===== src/rtl/emg_spike_counter.sv =====
// EMG spike-count producer: counts rising edges on a population of spike lines
// over a programmable window of clk cycles and presents the saturating window total.
module emg_spike_counter #(
  parameter int NUM_NEURONS = 16,
  parameter int CNT_W       = 32,
  parameter int LEN_W       = 16
) (
  input  logic                   clk,
  input  logic                   reset,
  input  logic                   enable,
  input  logic [NUM_NEURONS-1:0] spike_in,
  input  logic [LEN_W-1:0]       window_len,
  output logic [CNT_W-1:0]       i_spike_cnt,
  output logic                   cnt_valid,
  output logic                   cnt_sat
);

  localparam int POP_W = $clog2(NUM_NEURONS + 1);
  localparam int SUM_W = ((CNT_W > POP_W) ? CNT_W : POP_W) + 1;
  localparam logic [SUM_W-1:0] CNT_MAX_W = SUM_W'({CNT_W{1'b1}});

  function automatic logic [POP_W-1:0] popcount(input logic [NUM_NEURONS-1:0] v);
    logic [POP_W-1:0] c;
    c = {POP_W{1'b0}};
    for (int i = 0; i < NUM_NEURONS; i++) begin
      c = c + POP_W'(v[i]);
    end
    return c;
  endfunction

  logic [NUM_NEURONS-1:0] spike_prev_q, spike_prev_d;
  logic [POP_W-1:0]       pop_q, pop_d;
  logic [CNT_W-1:0]       acc_q, acc_d;
  logic                   sat_q, sat_d;
  logic [LEN_W-1:0]       win_cnt_q, win_cnt_d;
  logic [LEN_W-1:0]       len_q, len_d;
  logic [CNT_W-1:0]       cnt_q, cnt_d;
  logic                   valid_q, valid_d;
  logic                   cnt_sat_q, cnt_sat_d;

  logic [NUM_NEURONS-1:0] rise_s;
  logic [SUM_W-1:0]       sum_wide_s;
  logic                   ovf_s;
  logic [CNT_W-1:0]       sum_sat_s;
  logic                   win_end_s;

  // Edge detect, saturating add and window-end decode.
  always_comb begin
    rise_s     = spike_in & ~spike_prev_q;
    sum_wide_s = SUM_W'(acc_q) + SUM_W'(pop_q);
    ovf_s      = (sum_wide_s > CNT_MAX_W);
    sum_sat_s  = ovf_s ? {CNT_W{1'b1}} : sum_wide_s[CNT_W-1:0];
    win_end_s  = enable && (win_cnt_q == (len_q - LEN_W'(1)));
  end

  // Next-state logic for the edge pipeline, window counter and accumulator.
  always_comb begin
    spike_prev_d = spike_in;
    pop_d        = enable ? popcount(rise_s) : {POP_W{1'b0}};
    acc_d        = acc_q;
    sat_d        = sat_q;
    win_cnt_d    = win_cnt_q;
    len_d        = len_q;
    cnt_d        = cnt_q;
    cnt_sat_d    = cnt_sat_q;
    valid_d      = 1'b0;

    if (win_end_s) begin
      win_cnt_d = {LEN_W{1'b0}};
      acc_d     = {CNT_W{1'b0}};
      sat_d     = 1'b0;
      cnt_d     = sum_sat_s;
      cnt_sat_d = sat_q | ovf_s;
      valid_d   = 1'b1;
    end else if (enable) begin
      win_cnt_d = win_cnt_q + LEN_W'(1);
      acc_d     = sum_sat_s;
      sat_d     = sat_q | ovf_s;
    end else begin
      win_cnt_d = win_cnt_q;
      acc_d     = acc_q;
      sat_d     = sat_q;
    end

    // Length is only sampled between windows or while paused, so a running window is never cut short.
    if (win_end_s || !enable) begin
      len_d = (window_len == {LEN_W{1'b0}}) ? LEN_W'(1) : window_len;
    end else begin
      len_d = len_q;
    end
  end

  // State registers with asynchronous active-low reset.
  always_ff @(posedge clk or negedge reset) begin
    if (!reset) begin
      spike_prev_q <= {NUM_NEURONS{1'b0}};
      pop_q        <= {POP_W{1'b0}};
      acc_q        <= {CNT_W{1'b0}};
      sat_q        <= 1'b0;
      win_cnt_q    <= {LEN_W{1'b0}};
      len_q        <= LEN_W'(1);
      cnt_q        <= {CNT_W{1'b0}};
      valid_q      <= 1'b0;
      cnt_sat_q    <= 1'b0;
    end else begin
      spike_prev_q <= spike_prev_d;
      pop_q        <= pop_d;
      acc_q        <= acc_d;
      sat_q        <= sat_d;
      win_cnt_q    <= win_cnt_d;
      len_q        <= len_d;
      cnt_q        <= cnt_d;
      valid_q      <= valid_d;
      cnt_sat_q    <= cnt_sat_d;
    end
  end

  assign i_spike_cnt = cnt_q;
  assign cnt_valid   = valid_q;
  assign cnt_sat     = cnt_sat_q;

endmodule

===== config.mk =====
export PLATFORM = asap7
export DESIGN_NAME = emg_spike_counter
export DESIGN_NICKNAME = d
export VERILOG_FILES = /design/src/rtl/emg_spike_counter.sv
export SDC_FILE = /design/constraint.sdc
export NUM_CORES = 1
export LEC_CHECK = 0
export ABC_AREA = 1
export BUFFER_PORTS_ARGS = -buffer_cell BUFx2_ASAP7_75t_R
export CORE_UTILIZATION = 50
export CORNER = TC
export CTS_CLUSTER_DIAMETER = 50
export DETAILED_ROUTE_END_ITERATION = 10
export HOLD_SLACK_MARGIN = 15.0
export PLACE_DENSITY = 0.77
export REMOVE_ABC_BUFFERS = 1
export SYNTH_ARGS = -nofsm -noshare
export SYNTH_HDL_FRONTEND = slang
export SYNTH_SLANG_ARGS = --single-unit

===== constraint.sdc =====
# times in ps, capacitances in fF
create_clock -name clk -period 950 [get_ports clk]
set_input_delay 0 -clock clk [delete_from_list [all_inputs] [get_ports clk]]
set_output_delay 0 -clock clk [all_outputs]
set_load 1 [all_outputs]

# Yosys cells after proc, flatten, opt, wreduce, memory -nomap -nowiden
# Index checks and enable logic that the tools add are counted.
dict set report word_totals {
  ff_bits 120
  inputBits 35
  word_cells 47
}
dict set report classes {
  addsub 18
  order_cmp 1
  n_eq_ne 1
  muxes 10
  n_bitwise 3
  n_reduce_logical 5
}
# op count
set ops {}
lappend ops {{$mux 32} 3}
lappend ops {{$add 5x1->5} 11}
lappend ops {{$mux 16} 3}
lappend ops {{$add 32x5->33} 1}
lappend ops {{$gt 33x32->1 const B} 1}
lappend ops {{$add 16x1->16 const B} 1}
lappend ops {{$and 16x16->16} 1}
lappend ops {{$eq 16x16->1} 1}
lappend ops {{$logic_not 16->1} 1}
lappend ops {{$not 16->16} 1}
lappend ops {{$sub 16x1->16 const B} 1}
lappend ops {{$add 4x1->5} 1}
lappend ops {{$mux 5} 1}
lappend ops {{$add 3x1->4} 1}
lappend ops {{$add 2x1->3} 1}
lappend ops {{$mux 1} 3}
lappend ops {{$add 1x1->2} 1}
lappend ops {{$reduce_bool 2->1} 1}
lappend ops {{$logic_and 1x1->1} 1}
lappend ops {{$logic_not 1->1} 1}
lappend ops {{$logic_or 1x1->1} 1}
lappend ops {{$or 1x1->1} 1}

# Depth between registers and ports, before layout
# Gate-level depths: netlist of the first run.
dict set report depth {
  word_depth 18
  ltp_mapped 17
  ltp_nobuf 16
}

# Worst setup path before layout of the first run
# Ideal clock, no wire load.
dict set report synth_timing {
  path_kind {reg-to-reg}
  from {register spike_prev_q[1]}
  to {register pop_q[4]}
  t_arrival_ps 476.8
  t_required_ps 927.0
  path_slack_ps 450.2
  path_stages_with_launch 14
  n_path_buf 0
  path_cell_list {DFFASRHQNx1 -> AND2x2 -> FAx1 -> INVx1 -> FAx1 -> INVx1 -> FAx1 -> INVx1 -> FAx1 -> INVx1 -> AND3x1 -> INVx1 -> FAx1 -> AND4x1}
}
dict set report synth_between {
  elab_chain_cells 18
}
# element line
set synth_lines {}
lappend synth_lines {{from (decl)} 31} ;# logic [NUM_NEURONS-1:0] spike_prev_q, spike_prev_d;
lappend synth_lines {{from (signal assigned)} 96} ;# spike_prev_q <= {NUM_NEURONS{1'b0}};
lappend synth_lines {{from (signal assigned)} 106} ;# spike_prev_q <= spike_prev_d;
lappend synth_lines {{$not 16->16} 49} ;# rise_s = spike_in & ~spike_prev_q;
lappend synth_lines {{$and 16x16->16} 49}
lappend synth_lines {{$add 1x1->2} 26} ;# c = c + POP_W'(v[i]);
lappend synth_lines {{$add 2x1->3} 26}
lappend synth_lines {{$add 3x1->4} 26}
lappend synth_lines {{$add 4x1->5} 26}
lappend synth_lines {{$add 5x1->5 (11 in a row)} 26}
lappend synth_lines {{$mux 5} 59} ;# pop_d = enable ? popcount(rise_s) : {POP_W{1'b0}};
lappend synth_lines {{named net pop_d[4]} 32} ;# logic [POP_W-1:0] pop_q, pop_d;
lappend synth_lines {{to (signal assigned)} 97} ;# pop_q <= {POP_W{1'b0}};
lappend synth_lines {{to (signal assigned)} 107} ;# pop_q <= pop_d;
lappend synth_lines {{to (decl)} 32}
# The timed path passes the listed nets, and every way through them passes these cells.
# A chain may end at the register's enable or synchronous reset.

# Worst setup path in the final report of the first run
dict set report layout_timing {
  from {register len_q[1]}
  to {register len_q[6]}
}
dict set report layout_between {
  elab_chain_cells 4
}
# element line
set layout_lines {}
lappend layout_lines {{from (decl)} 36} ;# logic [LEN_W-1:0] len_q, len_d;
lappend layout_lines {{from (signal assigned)} 111} ;# len_q <= len_d;
lappend layout_lines {{$sub 16x1->16} 53} ;# win_end_s = enable && (win_cnt_q == (len_q - LEN_W'(1)));
lappend layout_lines {{$eq 16x16->1} 53}
lappend layout_lines {{$logic_and 1x1->1} 53}
lappend layout_lines {{$logic_or 1x1->1} 86} ;# if (win_end_s || !enable) begin
# Every way passes these cells.

==> reports/summary.txt, run 1 <==
Fill count -> 1099
Simple-Gate Fraction of Synth Area -> 0.257
I/O pin cnt -> 69
Top_reg_cell synth -> DFFASRHQNx1
Post-DR wirelength/cell -> 1.60 um
Period utilization -> 0.644
Final Hold Viols -> 0
Share of layout cells above drive strength 1 -> 0.340
CTS tree -> done
Max Cap Viol -> 0
Initial core utilization -> 0.510
Async SR Flop Fraction -> 1.00
Startpoint type of the worst setup path -> flip-flop
Critical Path AT -> 676 ps
Drt first pass iters -> 4
Number of distinct library cells after synthesis -> 36
Total Wirelength -> 2060 um
# DRC -> 0
Setup_tns -> 0 ps
Num CTS Buffers -> 17
Pin count of the biggest net entering global routing -> 69
Status -> finished, final reports clean
Critical Path RT -> 1014 ps
Synth warn -> 1
Post-synthesis sequential area ratio -> 0.414
Max Fclk -> 1.63 GHz
Leakage power -> 103 nW
I/O Buffers -> 68
NumNets Final -> 1209
Synth area leader -> DFFASRHQNx1
CTS H-tree depth -> 4
Setup-failing EPs final -> 0
CTS root buffer -> BUFx4
Number of routed nets with antenna violations -> 0
CTS clk-pin slew, worst paths -> 16 ps
Tot GR Track Use -> 0.0945
DIE WIDTH -> 16.8 um
Area grow syn2layout -> 27.0%
Worst VDD drop -> 1.48 mV
Slew @ Worst Pin -> 256 ps
Final cell count without fillers -> 1284
HP Class -> in -> async
CTS Buffer Depth -> 2
Via density -> 5.96
Synth Cell Area -> 110 sq um
GR Overflow Total -> 0
Drt initial violations -> 166
Largest family of logic cells by synthesized area -> simple AND/OR/NAND/NOR gates
Compound-Gate Fraction of Synth Area -> 0.153
Post-placement cell count -> 1065
CTS sink count -> 120
Core ar. -> 216 sq um
Dominant cells by area after synthesis -> DFFASRHQNx1, NAND2x1, OAI21x1
Cells after Synth -> 792
Antenna fix cells -> 0
Post-CTS resize count -> 0
Dpl hpwl -> 1320 um
Avg Cell Area, Syn -> 0.139 sq um
Clock skew -> 5.96 ps
First-pass GRT wire length -> 3490 um
Die Height -> 16.8 um
PD cells -> 3480 mW/mm^2
Slew Viols, Final -> 0
Routability congestion estimate -> 0.557
DR vias -> 7653
Vias in the first global route -> 7568
Worst-skew pair later-pin latency -> 85 ps
RSZ-0062 raised after global routing -> false
Die area -> 283 sq um
Row count -> 54
Final min period -> 612 ps
Critical path fanouts, max -> 59
Synthesized-area fraction occupied by adder cells -> 0.0228
Post-synthesis register bit count -> 120
XOR/XNOR Fraction of Synth Area -> 0.0674
Synth top area share -> 0.414
Critical path class -> reg -> reg
Worst Setup End Kind -> flip-flop
Slew Limit Headroom -> 0.199
cell usage after synthesis (2+ instances only):
master       instances
XOR2x1               2
XOR2x2              37
MAJx2                2
NAND3x2              3
NOR3x1               7
INVx1              140
OAI21x1            109
AND3x1              14
OR5x1                4
AND2x2              31
BUFx3                9
BUFx12f              4
AO21x1              13
NAND3x1              8
AND4x1               3
BUFx6f               2
OR4x1                6
AOI21x1             16
OA21x2               9
FAx1                11
DFFASRHQNx1        120
NOR3x2               2
NOR2x1              48
NOR2x2               3
XNOR2x2              7
OR2x2                9
NAND2x1            152
BUFx2               11
INVx2                3
cell usage in the layout, fill, tap and decap left out, drive strengths merged:
cell / instances
OR5: 4
OA21: 9
OR4: 6
TIEHI: 120
OR2: 9
AND3: 14
BUF: 279
AOI211: 1
NAND2: 153
AOI21: 16
XNOR2: 7
INV: 156
NOR2: 51
NOR3: 9
AO21: 13
MAJ: 2
FA: 11
AND2: 31
NAND3: 11
XOR2: 39
DFFASRHQN: 120
OAI21: 109
AND5: 1
OR3: 1
AND4: 3
CKINVDC: 1
metal layers:
metal / vias up / GRT usage / wire length [um] / share of wire
M1: 3025 / - / - / -
M2: 4250 / 0.198 / 732 / 0.36
M3: 308 / 0.212 / 1140 / 0.55
M4: 70 / 0.0238 / 124 / 0.060
M5: 0 / 0.0238 / 61 / 0.030
M6: 0 / 0 / 0 / 0
M7: - / 0 / 0 / 0
path summary, 6_finish.rpt:
kind / endpoint / depth (start not counted) / startpoint / slack [ps]
worst max-delay path: len_q[6] / 15 / len_q[1] / 338
worst min-delay path: i_spike_cnt[24] / 6 / reset / 13
worst max register to register: len_q[6] / 15 / len_q[1] / 338
worst min register to register: i_spike_cnt[28] / 1 / i_spike_cnt[28] / 56
max in group asynchronous: len_q[0] / 6 / reset / 795
min in group clk: len_q[8] / 8 / window_len[8] / 18
cells by family after synthesis:
family | after synthesis
XOR/XNOR | 46
other | 1
buffers and inverters | 171
flip-flops | 120
AO/OA/AOI/OAI | 148
adder cells (fa/ha/maj) | 13
AND/OR/NAND/NOR | 293
critical path, cell delays in order (launching register included):
cell and delay, ps:
DFFASRHQNx1 81, NAND3x2 42, NOR3x2 29, NAND3x2 32, NOR2x2 24, XOR2x2 35
XOR2x2 36, INVx1 11, AOI21x1 15, OAI21x1 20, NOR3x1 84, BUFx6f 80
OAI21x1 22, BUFx2 27, NAND2x1 13, BUFx2 20
cell type report:
type                       count  area, sq um  area share
multi-input combinational    500         55.0       0.394
sequential                   120         45.5       0.326
timing repair buffer         259         19.0       0.136
inverter                     145         6.47      0.0464
tie                          120         5.25      0.0376
clock buffer                  20         3.98      0.0285
tap                          108         3.15      0.0226
clock inverter                12         1.28     0.00919
through the flow:
step                hold WS, ps  setup slack, ps  utilization  power (mW)  area, sq um
floorplan                 -26.7              249            -       0.292          112
finish                     12.8              338        0.647       0.486          140
detailed placement         6.59              377        0.560       0.310          121
global placement           6.42              383        0.560       0.308          121
global route               15.3              316        0.647       0.502          140
CTS                        15.1              345        0.647       0.487          140
where the power goes:
| group | switching, mW | leakage, nW | total (mW) | internal [mW] |
|---|---|---|---|---|
| sequential | 0.0174 | 20.9 | 0.158 | 0.141 |
| combinational | 0.0875 | 74.7 | 0.165 | 0.0771 |
| clock | 0.0704 | 7.22 | 0.163 | 0.0929 |
registers in the layout (all words and copies together) (netlist names):
name	flops
cnt_sat	1
pop_q	5
win_cnt_q	16
spike_prev_q	16
i_spike_cnt	32
len_q	16
cnt_valid	1
sat_q	1
acc_q	32
timing repair:
action	in CTS	in global routing
setup buffers	0	0
endpoints found under the hold margin	97	14
hold buffers	186	1
(Power assumes the default switching activity.)
==> run 2, diff against run 1 <==
==> constraint.sdc (replaced) <==
# times in ps, capacitances in fF
create_clock -name clk -period 620 [get_ports clk]
set_input_delay 0 -clock clk [delete_from_list [all_inputs] [get_ports clk]]
set_output_delay 0 -clock clk [all_outputs]
set_load 1 [all_outputs]
==> run 2 against run 1 <==
Against the previous run:
- worst hold slack better by 1.9 ps
- critical path depth down 2
- first-iteration DRC count fell by 22%
- largest cell class unchanged
- highest routed layer unchanged
==> reports/summary.txt, run 2 (synthesis results as in run 1) <==
CTS root buffer -> BUFx4
Num CTS Buffers -> 17
Final min period -> 533 ps
Post-CTS resize count -> 0
PnR worst setup slack -> 87.0 ps
Worst VDD drop -> 2.50 mV
CTS H-tree depth -> 4
M4 usage in global routing -> 0.0255
Share of layout cells above drive strength 1 -> 0.346
Reg power frac -> 0.325
Leakage power -> 104 nW
Tot GR Track Use -> 0.0912
Pin count of the biggest net entering global routing -> 84
CTS tree -> done
Total Wirelength -> 2000 um
GR Overflow Total -> 0
Core ar. -> 216 sq um
Worst Setup End Kind -> flip-flop
Setup-failing EPs final -> 0
Die area -> 283 sq um
Via density -> 5.90
Total power -> 0.745 mW
Post-DR wirelength/cell -> 1.55 um
Die Height -> 16.8 um
CTS clk-pin slew, worst paths -> 16 ps
Period utilization -> 0.860
Setup Buffers After CTS -> 0
Slew @ Worst Pin -> 179 ps
M3 Resource Use GR -> 0.204
Critical Path AT -> 596 ps
Switching power -> 0.272 mW
Worst-skew pair later-pin latency -> 85 ps
DR vias -> 7637
Slew Limit Headroom -> 0.441
Drt first pass iters -> 4
Critical Path RT -> 683 ps
Fill count -> 1136
I/O Buffers -> 68
DIE WIDTH -> 16.8 um
Critical path fanouts, max -> 3
Switching Share -> 0.365
Area grow syn2layout -> 28.3%
First-pass GRT wire length -> 3380 um
P_int -> 0.473 mW
CTS Buffer Depth -> 2
Clock skew -> 5.83 ps
I/O pin cnt -> 69
Row count -> 54
Status -> finished, final reports clean
Antenna fix cells -> 0
Placement-stage cell area -> 121 sq um
Placement Setup Slack -> 94.3 ps
PD cells -> 5280 mW/mm^2
NumNets Final -> 1220
RSZ-0062 raised after global routing -> false
Commonest non-fill, non-tap cells in the layout -> BUFx2, NAND2x1, INVx1, DFFASRHQNx1, TIEHIx1
Routability congestion estimate -> 0.556
Drt initial violations -> 130
Slew Viols, Final -> 0
Final Hold Viols -> 0
Max Cap Viol -> 0
Logic pwr share -> 0.338
Dpl hpwl -> 1290 um
Hold_buf cts -> 193
GR peak layer -> M3
HP Class -> in -> async
Global-route track usage on M2 -> 0.188
Initial core utilization -> 0.510
Final Cell Area -> 141 sq um
Critical path class -> reg -> reg
Number of routed nets with antenna violations -> 0
Setup_tns -> 0 ps
M4 wire length -> 131 um
CTS sink count -> 120
# DRC -> 0
Most common cell after layout, fill and taps aside -> BUFx2
Max Fclk -> 1.88 GHz
Startpoint type of the worst setup path -> flip-flop
Clock power frac -> 0.337
M2 WL -> 712 um
Vias in the first global route -> 7587
Routed wl M3 -> 1100 um
==> run 2: cell count changes in the layout (fill, tap and decap cells not counted), sizes merged <==
cell / delta
BUF: +10
CKINVDC: +2
INV: -1
==> run 2: metal layers <==
metal,share of wire,up-vias
M5,0.027,0
M7,0,-
M4,0.065,65
M2,0.36,4220
M6,0,0
M1,-,3047
M3,0.55,305
==> run 2: path summary, 6_finish.rpt <==
path	start	end	slack [ps]	cells past startpoint
max reg2reg	spike_prev_q[1]	pop_q[4]	87	13
max	spike_prev_q[1]	pop_q[4]	87	13
min reg2reg	i_spike_cnt[29]	i_spike_cnt[29]	56	1
min	reset	acc_q[27]	15	7
min in group clk	enable	pop_q[4]	18	5
max in group asynchronous	reset	len_q[0]	504	7
==> run 2: through the flow <==
stage	instances	hold WS, ps	util
after floorplan	885	-26.7	-
after global placement	1069	6.58	0.562
after detailed placement	1069	6.91	0.562
after CTS	1294	15.1	0.653
after global routing	1295	15.4	0.654
final	1295	14.7	0.654
==> run 2: cell type report <==
type                            instances  area, sq um  area share
Inverter                              145         6.47      0.0459
Timing Repair Buffer                  270         19.9       0.141
Tie cell                              120         5.25      0.0372
Clock buffer                           19         3.78      0.0268
Clock inverter                         13         1.97      0.0140
Tap cell                              108         3.15      0.0223
Multi-Input combinational cell        500         55.0       0.390
Sequential cell                       120         45.5       0.323
==> run 2: power by group through the flow <==
stage                     logic, mW  registers (mW)  clock network (mW)
after floorplan               0.205           0.242                   0
after global placement        0.226           0.246                   0
after detailed placement      0.229           0.246                   0
after CTS                     0.251           0.242               0.254
after global routing          0.266           0.244               0.261
final                         0.252           0.242               0.251
==> run 2: critical path, cell delays in order (launching register included) <==
cell and delay, ps:
DFFASRHQNx1 54, AND2x2 25, FAx1 54, INVx1 19
FAx1 65, INVx1 20, FAx1 52, INVx1 18
FAx1 64, INVx1 17, AND3x1 30, INVx1 17
FAx1 38, AND4x1 38
==> run 3, diff against run 2 <==
--- a/config.mk
+++ b/config.mk
@@ -7,12 +7,12 @@
 export LEC_CHECK = 0
 export ABC_AREA = 1
 export BUFFER_PORTS_ARGS = -buffer_cell BUFx2_ASAP7_75t_R
-export CORE_UTILIZATION = 50
+export CORE_UTILIZATION = 40
 export CORNER = TC
 export CTS_CLUSTER_DIAMETER = 50
 export DETAILED_ROUTE_END_ITERATION = 10
 export HOLD_SLACK_MARGIN = 15.0
-export PLACE_DENSITY = 0.77
+export PLACE_DENSITY = 0.66
 export REMOVE_ABC_BUFFERS = 1
 export SYNTH_ARGS = -nofsm -noshare
 export SYNTH_HDL_FRONTEND = slang
==> run 3 against run 2 <==
Against the previous run:
- worst setup slack better by 4.4 ps
- core utilization down 14 points
- first-iteration DRC count down 12%
- routed wire length up 2.6%
- register-to-register slack better by 4 ps
- largest cell class unchanged
- global-route usage down 1.5 points
- via count down 0.62%
- non-clock buffer count down 8
- sequential cell count unchanged
- sequential power about the same
==> reports/summary.txt, run 3 (synthesis results as in run 1) <==
Slew Limit Headroom -> 0.282
CTS Buffer Depth -> 2
# DRC -> 0
RSZ-0062 raised after global routing -> false
Die area -> 345 sq um
Die Height -> 18.6 um
Setup Buffers After CTS -> 0
Worst-skew pair later-pin latency -> 85 ps
CTS sink count -> 120
Leakage power -> 103 nW
Number of routed nets with antenna violations -> 0
M4 wire length -> 110 um
GR peak layer -> M3
Share of layout cells above drive strength 1 -> 0.342
I/O pin cnt -> 69
Most common cell after layout, fill and taps aside -> BUFx2
Antenna fix cells -> 0
Dpl hpwl -> 1340 um
Via density -> 5.83
Post-DR wirelength/cell -> 1.58 um
Placement-stage cell area -> 121 sq um
Initial core utilization -> 0.404
Drt initial violations -> 114
Critical Path RT -> 683 ps
CTS clk-pin slew, worst paths -> 17 ps
Max Cap Viol -> 0
Hold_buf cts -> 188
Global-route track usage on M2 -> 0.162
CTS H-tree depth -> 4
I/O Buffers -> 68
Hold_ws -> 13.4 ps
Tot GR Track Use -> 0.0763
NumNets Final -> 1212
Final Cell Area -> 140 sq um
Slew @ Worst Pin -> 230 ps
Slew Viols, Final -> 0
Clock skew -> 5.92 ps
M4 usage in global routing -> 0.0188
Total Wirelength -> 2060 um
Startpoint type of the worst setup path -> flip-flop
Commonest non-fill, non-tap cells in the layout -> BUFx2, NAND2x1, INVx1, DFFASRHQNx1, TIEHIx1
Max Fclk -> 1.89 GHz
HP Class -> in -> async
Routed wl M3 -> 1120 um
Status -> finished, final reports clean
DIE WIDTH -> 18.6 um
Critical path class -> reg -> reg
Num CTS Buffers -> 17
Vias in the first global route -> 7379
M2 WL -> 769 um
GR Overflow Total -> 0
CTS tree -> done
Worst Setup End Kind -> flip-flop
Core ar. -> 272 sq um
Period utilization -> 0.853
First-pass GRT wire length -> 3420 um
Final Hold Viols -> 0
Drt first pass iters -> 4
PD cells -> 5270 mW/mm^2
Post-Route Utilization -> 0.515
Final min period -> 529 ps
Setup-failing EPs final -> 0
Critical Path AT -> 592 ps
Total power -> 0.738 mW
Critical path fanouts, max -> 3
CTS root buffer -> BUFx4
Routability congestion estimate -> 0.539
M3 Resource Use GR -> 0.169
Worst VDD drop -> 2.23 mV
Pin count of the biggest net entering global routing -> 70
Row count -> 61
Area grow syn2layout -> 27.4%
DR vias -> 7590
[run 3: cell types whose count changed in the layout (fill, tap and decap cells not counted), sizes merged]
cell     previous run  this run
BUF               289       282
INV               155       157
CKINVDC             3         0
[run 3: path summary, 6_finish.rpt]
path | from | to | slack (ps) | cells after the start
min | reset | len_q[10] | 13 | 6
max in group asynchronous | reset | len_q[0] | 537 | 6
max | spike_prev_q[7] | pop_q[4] | 91 | 13
min in group clk | enable | pop_q[4] | 17 | 5
max reg2reg | spike_prev_q[7] | pop_q[4] | 91 | 13
min reg2reg | i_spike_cnt[24] | i_spike_cnt[24] | 56 | 1
[run 3: per-stage QoR]
| stage | setup slack [ps] | cells | setup TNS [ps] |
|---|---|---|---|
| final | 91.4 | 1301 | 0 |
| after CTS | 86.5 | 1300 | 0 |
| after floorplan | -80.5 | 885 | -3331 |
| after global routing | 63.3 | 1301 | 0 |
| after global placement | 109 | 1080 | 0 |
| after detailed placement | 90.3 | 1080 | 0 |
[run 3: cell type report]
class | instances | area, sq um
Clock buffer | 20 | 3.82
Clock inverter | 12 | 1.14
Fill cell | 1422 | 132
Inverter | 145 | 6.47
Multi-Input combinational cell | 500 | 55.0
Sequential cell | 120 | 45.5
Tap cell | 122 | 3.56
Tie cell | 120 | 5.25
Timing Repair Buffer | 262 | 19.3
[run 3: metal layers]
metal	vias to the layer above	part of all wire
M2	4242	0.37
M3	248	0.54
M1	3032	-
M4	68	0.054
M6	0	0
M5	0	0.028
M7	-	0
[run 3: worst max-delay path: stages, from the launching register on]
cell	delay [ps]
DFFASRHQNx1	57
AND2x2	26
FAx1	53
INVx1	18
FAx1	62
INVx1	20
FAx1	50
INVx1	18
FAx1	64
INVx1	16
AND3x1	29
INVx1	16
FAx1	39
AND4x1	38
[run 3: report_power, final]
group          switching [mW]  leakage, nW  internal [mW]  total [mW]
Combinational           0.133         75.3          0.119       0.251
Sequential             0.0263         20.9          0.215       0.242
Clock                   0.108         7.03          0.136       0.245
Total                   0.267          103          0.470       0.738
